`src/rtl/fifo_pkg.sv`:
```
// fifo_pkg: shared constants and helpers for the sync FIFO family.
// Holds read-mode selectors and a constant clog2 for sizing ports.
package fifo_pkg;

  localparam int FIFO_MODE_STANDARD = 0;
  localparam int FIFO_MODE_FWFT     = 1;

  // Ceiling log2, usable in parameter and port-width expressions.
  function automatic int clog2(input int n);
    int r;
    r = 0;
    for (int v = 1; v < n; v = v * 2) begin
      r = r + 1;
    end
    return r;
  endfunction

endpackage

```
`src/rtl/fifo_ram.sv`:
```
// fifo_ram: simple dual-port storage, sync write, async read.
// Ports:
//   clk        - write clock
//   write_en   - write strobe for write_addr
//   write_addr - entry written on the rising edge
//   write_data - data written
//   read_addr  - entry presented on read_data
//   read_data  - combinational view of mem[read_addr]
// Contents are deliberately not reset.
module fifo_ram import fifo_pkg::*; #(
  parameter int DATA_WIDTH = 8,
  parameter int DEPTH      = 8,
  parameter int AW         = 3
) (
  input  logic                  clk,
  input  logic                  write_en,
  input  logic [AW-1:0]         write_addr,
  input  logic [DATA_WIDTH-1:0] write_data,
  input  logic [AW-1:0]         read_addr,
  output logic [DATA_WIDTH-1:0] read_data
);

  logic [DATA_WIDTH-1:0] mem [DEPTH];

  always_ff @(posedge clk) begin
    if (write_en) begin
      mem[write_addr] <= write_data;
    end
  end

  assign read_data = mem[read_addr];

endmodule

```
`src/rtl/sync_fifo_flex.sv`:
```
// sync_fifo_flex: single-clock FIFO, any depth >= 2, standard or
// first-word-fall-through read mode, with level flags and error pulses.
// Ports:
//   clk          - clock, all state on the rising edge
//   reset        - asynchronous, active-high clear
//   write_en     - push request, ignored while full
//   write_data   - data pushed
//   read_en      - pop request, ignored while empty
//   read_data    - registered head (standard) or live head (FWFT)
//   full/empty   - count == DEPTH / count == 0
//   almost_full  - count >= ALMOST_FULL_LEVEL
//   almost_empty - count <= ALMOST_EMPTY_LEVEL
//   count        - occupancy 0..DEPTH
//   overflow     - one-cycle pulse after a write attempt while full
//   underflow    - one-cycle pulse after a read attempt while empty
module sync_fifo_flex import fifo_pkg::*; #(
  parameter int DATA_WIDTH         = 8,
  parameter int DEPTH              = 8,
  parameter int FWFT               = FIFO_MODE_STANDARD,
  parameter int ALMOST_FULL_LEVEL  = DEPTH - 1,
  parameter int ALMOST_EMPTY_LEVEL = 1,
  localparam int CW                = clog2(DEPTH) + 1
) (
  input  logic                  clk,
  input  logic                  reset,
  input  logic                  write_en,
  input  logic [DATA_WIDTH-1:0] write_data,
  input  logic                  read_en,
  output logic [DATA_WIDTH-1:0] read_data,
  output logic                  full,
  output logic                  empty,
  output logic                  almost_full,
  output logic                  almost_empty,
  output logic [CW-1:0]         count,
  output logic                  overflow,
  output logic                  underflow
);

  localparam int AW = (CW - 1 < 1) ? 1 : CW - 1;

  localparam logic [CW-1:0] FULL_C = CW'(DEPTH);
  localparam logic [CW-1:0] AF_C   = CW'(ALMOST_FULL_LEVEL);
  localparam logic [CW-1:0] AE_C   = CW'(ALMOST_EMPTY_LEVEL);
  localparam logic [AW-1:0] LAST   = AW'(DEPTH - 1);

  if (DEPTH < 2 ||
      ALMOST_FULL_LEVEL < 1 ||
      ALMOST_FULL_LEVEL > DEPTH ||
      ALMOST_EMPTY_LEVEL < 0 ||
      ALMOST_EMPTY_LEVEL > DEPTH - 1) begin : g_bad_params
    $fatal(1, "sync_fifo_flex: illegal DEPTH or threshold parameters");
  end

  logic [AW-1:0]         wr_ptr;
  logic [AW-1:0]         rd_ptr;
  logic [AW-1:0]         wr_ptr_nxt;
  logic [AW-1:0]         rd_ptr_nxt;
  logic [DATA_WIDTH-1:0] head;
  logic                  wr_ok;
  logic                  rd_ok;

  assign wr_ok = write_en && !full;
  assign rd_ok = read_en && !empty;

  // Explicit wrap so non-power-of-2 depths never index past DEPTH-1.
  assign wr_ptr_nxt = (wr_ptr == LAST) ? '0 : wr_ptr + AW'(1);
  assign rd_ptr_nxt = (rd_ptr == LAST) ? '0 : rd_ptr + AW'(1);

  fifo_ram #(
    .DATA_WIDTH (DATA_WIDTH),
    .DEPTH      (DEPTH),
    .AW         (AW)
  ) u_ram (
    .clk        (clk),
    .write_en   (wr_ok),
    .write_addr (wr_ptr),
    .write_data (write_data),
    .read_addr  (rd_ptr),
    .read_data  (head)
  );

  always_ff @(posedge clk or posedge reset) begin
    if (reset) begin
      wr_ptr    <= '0;
      rd_ptr    <= '0;
      count     <= '0;
      overflow  <= 1'b0;
      underflow <= 1'b0;
    end else begin
      if (wr_ok) begin
        wr_ptr <= wr_ptr_nxt;
      end
      if (rd_ok) begin
        rd_ptr <= rd_ptr_nxt;
      end
      case ({wr_ok, rd_ok})
        2'b10:   count <= count + CW'(1);
        2'b01:   count <= count - CW'(1);
        default: count <= count;
      endcase
      overflow  <= write_en && full;
      underflow <= read_en && empty;
    end
  end

  // Flags are pure decodes of the registered count.
  assign full         = (count == FULL_C);
  assign empty        = (count == '0);
  assign almost_full  = (count >= AF_C);
  assign almost_empty = (count <= AE_C);

  if (FWFT == FIFO_MODE_FWFT) begin : g_fwft
    assign read_data = empty ? '0 : head;
  end else begin : g_std
    logic [DATA_WIDTH-1:0] rd_q;

    always_ff @(posedge clk or posedge reset) begin
      if (reset) begin
        rd_q <= '0;
      end else if (rd_ok) begin
        rd_q <= head;
      end
    end

    assign read_data = rd_q;
  end

endmodule

```
`config.mk`:
```
export PLATFORM = asap7
export DESIGN_NAME = sync_fifo_flex
export DESIGN_NICKNAME = d
export VERILOG_FILES = /design/src/rtl/fifo_pkg.sv /design/src/rtl/fifo_ram.sv /design/src/rtl/sync_fifo_flex.sv
export SDC_FILE = /design/constraint.sdc
export NUM_CORES = 1
export LEC_CHECK = 0
export BUFFER_PORTS_ARGS = -buffer_cell BUFx2_ASAP7_75t_R
export CAP_MARGIN = 20
export CORE_ASPECT_RATIO = 1.75
export CORE_MARGIN = 1.5
export CORE_UTILIZATION = 65
export CORNER = WC
export CTS_BUF_LIST = BUFx16f_ASAP7_75t_R
export DETAILED_ROUTE_END_ITERATION = 12
export PLACE_DENSITY = 0.91
export SLEW_MARGIN = 20
export SYNTH_ARGS = -nofsm -noshare
export SYNTH_HDL_FRONTEND = slang
export SYNTH_SLANG_ARGS = --single-unit
```
`constraint.sdc`:
```
# times in ps, capacitances in fF
create_clock -name clk -period 830 [get_ports clk]
set_input_delay 83 -clock clk [delete_from_list [all_inputs] [get_ports clk]]
set_output_delay 83 -clock clk [all_outputs]
set_load 1 [all_outputs]
```
==> results by group, run 1 <==
Outcome
  – Status: finished, final reports clean

Power and ir drop
  – Power Total: about 0.54 mW
  – Leak: 730 nW
  – P per Cell Area: 7930 nW/µm²
  – Clock power share: 20.0%
  – Logic pwr share: 40.6%
  – Sw Ratio: between 30% and 40%
  – Net switching power: 0.183 mW
  – P_int: 0.352 mW
  – Max IR drop VDD: 2.43 mV
  – Flop pwr share: 39.5%

Yosys
  – Post-Syn Area per Cell: 0.129 µm²
  – Yosys warnings: 1
  – Post-Syn Instances: 474
  – Register area share after synthesis: 42.9%
  – Cell Area, Synth: between 60 and 70 µm²
  – Synth Register Bits: 84
  – Distinct cell type count of the synthesized netlist: 31

Global routing
  – GRT Total Usage: a little under a tenth
  – Vias in the first global route: 3,940
  – Gr ovfl total: 0
  – Wire length of the first global-routing pass: 1930 µm
  – Largest net degree at the start of global routing: 49

Route
  – ANT nets after route: 0
  – TritonRoute pass-1 iters: 4
  – Initial drt markers: slightly above 100
  – M2 WL: 367 µm
  – M4 routed WL: 104 µm
  – Via density: 6.80
  – WL M3: roughly 710 µm
  – DRC: 0
  – DRT Wirelength: 1230 µm
  – Vias: 4,136
  – Wire length per cell: 2.02 µm

STA
  – Setup TNS: 0 ps
  – Fin. Hold Viols: 0
  – Period minus WS final: 517 ps
  – Unrepaired setup endpoints after global routing: false
  – Fmax achieved: 1.93 GHz
  – Max-slew violations: 0
  – Worst slew pin tran: 183 ps
  – Relative slew slack: 42.8%
  – Final setup vio count: 0
  – Final worst slack: 313 ps
  – Skew final: 4.89 ps
  – Fin Hold WS: 61.7 ps
  – Period utilisation layout: 62.3%

Floorplanning
  – Chip height: 15.8 µm
  – Initial Util: 66.1%
  – Core Region: 92.5 µm²
  – Top Ports: 30
  – Die W: 10.3 µm
  – Placement Rows: 47
  – Full die area: 164 µm²

Placement
  – Worst slack at placement: between 300 and 400 ps
  – # port buffers: 29
  – Placed cells: 590
  – Gpl congestion: 0.577
  – Area after DPL: 63.8 µm²
  – DP HPWL: 882 µm

Layout
  – N_diodes: 0
  – Non-filler cells, final: 608
  – Share of post-route cells with drive strength above 1: 26.1%
  – Fillcell total: 424
  – Layout area overhead: 10.6%
  – Post-layout util: roughly three quarters
  – Nets: around 520
  – Design area: 67.6 µm²

Setup path
  – Arr. time, crit path: between 500 and 600 ps
  – Crit Path Class: register to register
  – CP startpoint kind: register
  – Critical path endpoint category: register
  – CP Data Required Time: 875 ps
  – CP max FO: 18

Clocking
  – Total setup buffers inserted after CTS: 0
  – Max clock buf depth: 2
  – Hold-fix buffers, CTS: 0
  – CTS HTree Levels: 3
  – Root Driver: BUFx16f
  – Clock latency on the worst-skew pair: ~66 ps
  – CTS Sinks: 84
  – CTS-repair resized insts: 0
  – CTS clk-pin slew, worst paths: 16 ps
  – TritonCTS clock tree: done
  – TritonCTS buffer count: 9

Worst hold path
  – Worst hold path class: input pin to register

Flow run
  – Max Cap Viol: 0
-- registers in the layout, summed over array words and instances, names as in the netlist --
register / flops
u_ram.mem: 64
read_data: 8
count: 4
rd_ptr: 3
wr_ptr: 3
overflow: 1
underflow: 1
-- cell usage after synthesis --
cell type	number	area share, %
OA21x2	2	0.33
NAND3x2	1	0.48
BUFx4f	2	0.38
NOR2x1	31	4.4
TIEHIx1	1	0.072
BUFx12f	2	0.86
BUFx6f	10	2.4
XOR2x1	1	0.29
OR3x1	4	0.57
AND5x1	1	0.19
AO221x1	1	0.24
XOR2x2	2	0.52
OR4x1	1	0.17
OA211x2	20	3.8
AO21x2	37	6.2
INVx1	77	5.5
BUFx3	4	0.57
OR2x6	1	0.29
OAI21x1	3	0.57
AND3x1	61	8.7
OA31x2	8	2.9
BUFx2	10	1.2
NAND2x2	2	0.48
AO21x1	63	9.0
DFFHQNx1	64	31
AND2x2	8	1.1
NAND2x1	29	4.1
AND2x4	1	0.24
XNOR2x2	3	0.79
DFFASRHQNx1	20	12
AND4x1	4	0.67
-- cell families after synthesis --
| family | Yosys count | synth area share (%) |
|---|---|---|
| AND/OR/NAND/NOR | 144 | 21.5 |
| AO/OA/AOI/OAI | 134 | 23.0 |
| buffers and inverters | 105 | 10.9 |
| flip-flops | 84 | 42.9 |
| XOR/XNOR | 6 | 1.60 |
| other | 1 | 0.0715 |
-- metal layers --
metal  GRT usage [%]  part of all wire, %
M3              22.3                   57
M6                 0                    0
M2              16.6                   30
M7                 0                    0
M4              2.38                  8.5
M5              3.87                  4.1
-- cell usage in the layout (no fill, tap or decap) --
master       Yosys  routed
DFFHQNx1        64      64
BUFx3            4       2
OAI21x1          3       3
BUFx2           10      30
INVx2            0       2
NAND2x2          2       2
AND2x2           8       8
AND3x1          61      61
INVx3            0       2
OA31x2           8       8
BUFx16f          0      10
AND5x1           1       1
AND4x1           4       4
OR2x6            1       1
INVx5            0       2
XNOR2x2          3       3
AND2x4           1       1
NAND2x1         29      29
TIEHIx1          1      20
BUFx6f          10       1
XOR2x1           1       1
XOR2x2           2       2
AO221x1          1       1
OA211x2         20      20
INVx1           77      77
AO21x1          63      63
DFFASRHQNx1     20      20
OR3x1            4       4
NOR2x1          31      31
AO21x2          37      37
OA21x2           2       2
NAND3x2          1       1
OR4x1            1       1
-- critical path, stage by stage (launching register included) --
cell	delay, ps
DFFASRHQNx1	160
INVx1	108
AND2x2	96
NAND2x1	72
AO21x2	51
-- power by group through the flow --
stage          clock, mW  sequential, mW  combinational, mW
2_1_floorplan          0           0.199              0.208
3_3_place_gp           0           0.215              0.206
3_5_place_dp           0           0.216              0.210
4_1_cts            0.107           0.214              0.212
5_1_grt            0.110           0.214              0.227
6_report           0.107           0.212              0.218
-- worst paths after layout --
kind	start	end	slack [ps]	depth (start not counted)
worst max-delay path	wr_ptr[2]$_DFFE_PP0P_	u_ram.mem[5][7]$_DFFE_PP_	313	4
worst min-delay path	read_en	underflow$_DFF_PP0_	62	2
worst max register to register	wr_ptr[2]$_DFFE_PP0P_	u_ram.mem[5][7]$_DFFE_PP_	313	4
worst min register to register	u_ram.mem[4][0]$_DFFE_PP_	u_ram.mem[4][0]$_DFFE_PP_	99	2
max in group asynchronous	reset	wr_ptr[0]$_DFFE_PP0P_	714	3
min in group asynchronous	reset	rd_ptr[2]$_DFFE_PP0P_	77	3
-- final cells by class --
cell class / instances / area [µm²] / area share (%)
clock buffers: 10 / 3.21 / 4.74
clock inverters: 6 / 0.467 / 0.690
inverters: 77 / 3.37 / 4.98
multi-input cells: 284 / 28.2 / 41.7
flip-flops and latches: 84 / 26.2 / 38.8
well taps: 94 / 2.74 / 4.05
tie cells: 20 / 0.875 / 1.29
repair buffers: 33 / 2.51 / 3.71
(Power assumes the default switching activity.)
==> run 2, diff against run 1 <==
CORE_UTILIZATION = 61   (was 65)
PLACE_DENSITY = 0.87   (was 0.91)
clock period = 505 ps   (was 830 ps; I/O delays follow)
==> results by group, run 2 (synthesis results as in run 1) <==
STA
  – Fmax achieved: 2.28 GHz (+18%)
  – Fin. Hold Viols: 0 (unchanged)
  – Skew final: 4.68 ps (-0.210 ps)
  – Worst slew pin tran: 157 ps (-25.9 ps)
  – Unrepaired setup endpoints after global routing: false
  – Setup TNS: 0 ps (unchanged)
  – Fin Hold WS: 29.8 ps (-31.9 ps)
  – Max-slew violations: 0 (unchanged)
  – Period utilisation layout: 86.8% (+24 points)
  – Relative slew slack: 50.9% (+8.1 points)
  – Period minus WS final: 438 ps (-79.0 ps)
  – Final setup vio count: 0 (unchanged)

Layout
  – N_diodes: 0 (unchanged)
  – Commonest non-fill, non-tap cells in the layout: 80 x INVx1, 64 x DFFHQNx1, 63 x AO21x1
  – Commonest non-fill, non-tap cell in the layout: INVx1
  – Most flops, register: u_ram.mem
  – Fillcell total: 480 (+13%)
  – Layout area overhead: 10.5% (about the same)
  – Share of post-route cells with drive strength above 1: 25.9% (-0.15 points)
  – Nets: 524 (+0.58%)
  – Largest register FFs: 64 (unchanged)

Route
  – Via density: 6.68 (-1.8%)
  – Vias: 4,097 (-0.94%)
  – Initial drt markers: 65 (-37%)
  – Wire length per cell: 1.88 µm (-6.9%)
  – TritonRoute pass-1 iters: 3 (-1)
  – DRT Wirelength: 1150 µm (-6.2%)
  – ANT nets after route: 0 (unchanged)
  – DRC: 0 (unchanged)

Global routing
  – Vias in the first global route: 3,888 (-1.3%)
  – GR peak layer: M3
  – GRT Total Usage: 8.42% (-0.97 points)
  – Grt M2 use: 15.6% (-0.97 points)
  – Global routing usage on M3: 20.1% (-2.2 points)
  – Wire length of the first global-routing pass: 1850 µm (-4.4%)
  – GR M4 Demand/Resource: 2.25% (-0.13 points)
  – Largest net degree at the start of global routing: 35 (-29%)
  – Gr ovfl total: 0 (unchanged)

Setup path
  – CP max FO: 19 (+1)
  – Critical path endpoint category: register
  – Crit Path Class: register to register
  – CP Data Required Time: 561 ps (-313 ps)
  – Arr. time, crit path: 495 ps (-67 ps)
  – CP startpoint kind: register

Floorplanning
  – Placement Rows: 48 (+2.1%)
  – Initial Util: 62.9% (-3.2 points)
  – Die W: 10.6 µm (+2.3%)
  – Full die area: 172 µm² (+5.0%)
  – Core Region: 97.3 µm² (+5.2%)
  – Chip height: 16.2 µm (+2.6%)
  – Top Ports: 30 (unchanged)

Placement
  – # port buffers: 29 (unchanged)
  – DP HPWL: 838 µm (-5.0%)
  – Gpl congestion: 0.574 (-0.43%)

Outcome
  – Status: finished, final reports clean

Power and ir drop
  – Max IR drop VDD: 3.34 mV (+38%)
  – P per Cell Area: 12,700 nW/µm² (+61%)
  – Power Total: 0.862 mW (+61%)
  – Leak: 727 nW (-0.40%)

Clocking
  – CTS HTree Levels: 3 (unchanged)
  – Root Driver: BUFx16f
  – Total setup buffers inserted after CTS: 0 (unchanged)
  – Hold-fix buffers, CTS: 0 (unchanged)
  – TritonCTS clock tree: done
  – CTS Sinks: 84 (unchanged)
  – CTS-repair resized insts: 0 (unchanged)
  – TritonCTS buffer count: 9 (unchanged)
  – Clock latency on the worst-skew pair: 65 ps (about the same)
  – CTS clk-pin slew, worst paths: 15 ps (about the same)
  – Max clock buf depth: 2 (unchanged)

Flow run
  – Max Cap Viol: 0 (unchanged)

Worst hold path
  – Worst hold path class: input pin to register
## run 2: cell count changes in the layout (fill, tap and decap cells not counted), sizes merged
| cell | before | now |
|---|---|---|
| INV | 83 | 84 |
| BUF | 43 | 45 |
## run 2: final timing paths
kind                                           start                   endpoint  slack, ps  depth (start not counted)
hold reg to reg            u_ram.mem[4][0]$_DFFE_PP_  u_ram.mem[4][0]$_DFFE_PP_        101                          2
hold / removal                               read_en        underflow$_DFF_PP0_         30                          2
setup reg to reg                count[2]$_DFFE_PP0P_  u_ram.mem[3][7]$_DFFE_PP_         67                          4
setup / recovery                count[2]$_DFFE_PP0P_  u_ram.mem[3][7]$_DFFE_PP_         67                          4
min in group asynchronous                      reset   read_data[1]$_DFFE_PP0P_         43                          3
max in group asynchronous                      reset      wr_ptr[2]$_DFFE_PP0P_        424                          3
## run 2: layout make-up
type,count,area [µm²],area share [%]
multi-input cells,284,28.2,41.7
well taps,96,2.80,4.14
tie cells,20,0.875,1.29
repair buffers,36,2.84,4.21
flip-flops and latches,84,26.2,38.8
inverters,77,3.37,4.98
clock inverters,7,0.365,0.539
clock buffers,9,2.89,4.27
## run 2: critical path, stage by stage (launching register included)
cell         delay, ps
DFFASRHQNx1        140
NAND3x2             66
OA211x2            101
NAND2x1             66
AO21x2              53
## run 2: metrics by stage
step,cell area [µm²],utilization [%],setup WS [ps],std cells
after floorplan,62.0,-,137,493
after global placement,64.3,66.1,80.3,597
after detailed placement,64.3,66.1,72.6,597
after CTS,67.6,69.5,72.6,613
after global routing,67.6,69.5,51.8,613
final,67.6,69.5,66.9,613
## run 2: routing by layer
| layer | vias up | wire [µm] |
|---|---|---|
| M7 | - | 0 |
| M6 | 0 | 0 |
| M5 | 0 | 21 |
| M4 | 20 | 103 |
| M3 | 240 | 664 |
| M2 | 2222 | 365 |
| M1 | 1615 | - |
## run 2: power breakdown
part           switching (mW)  internal (mW)
clock                  0.0594         0.0977
sequential             0.0529          0.287
combinational           0.180          0.185
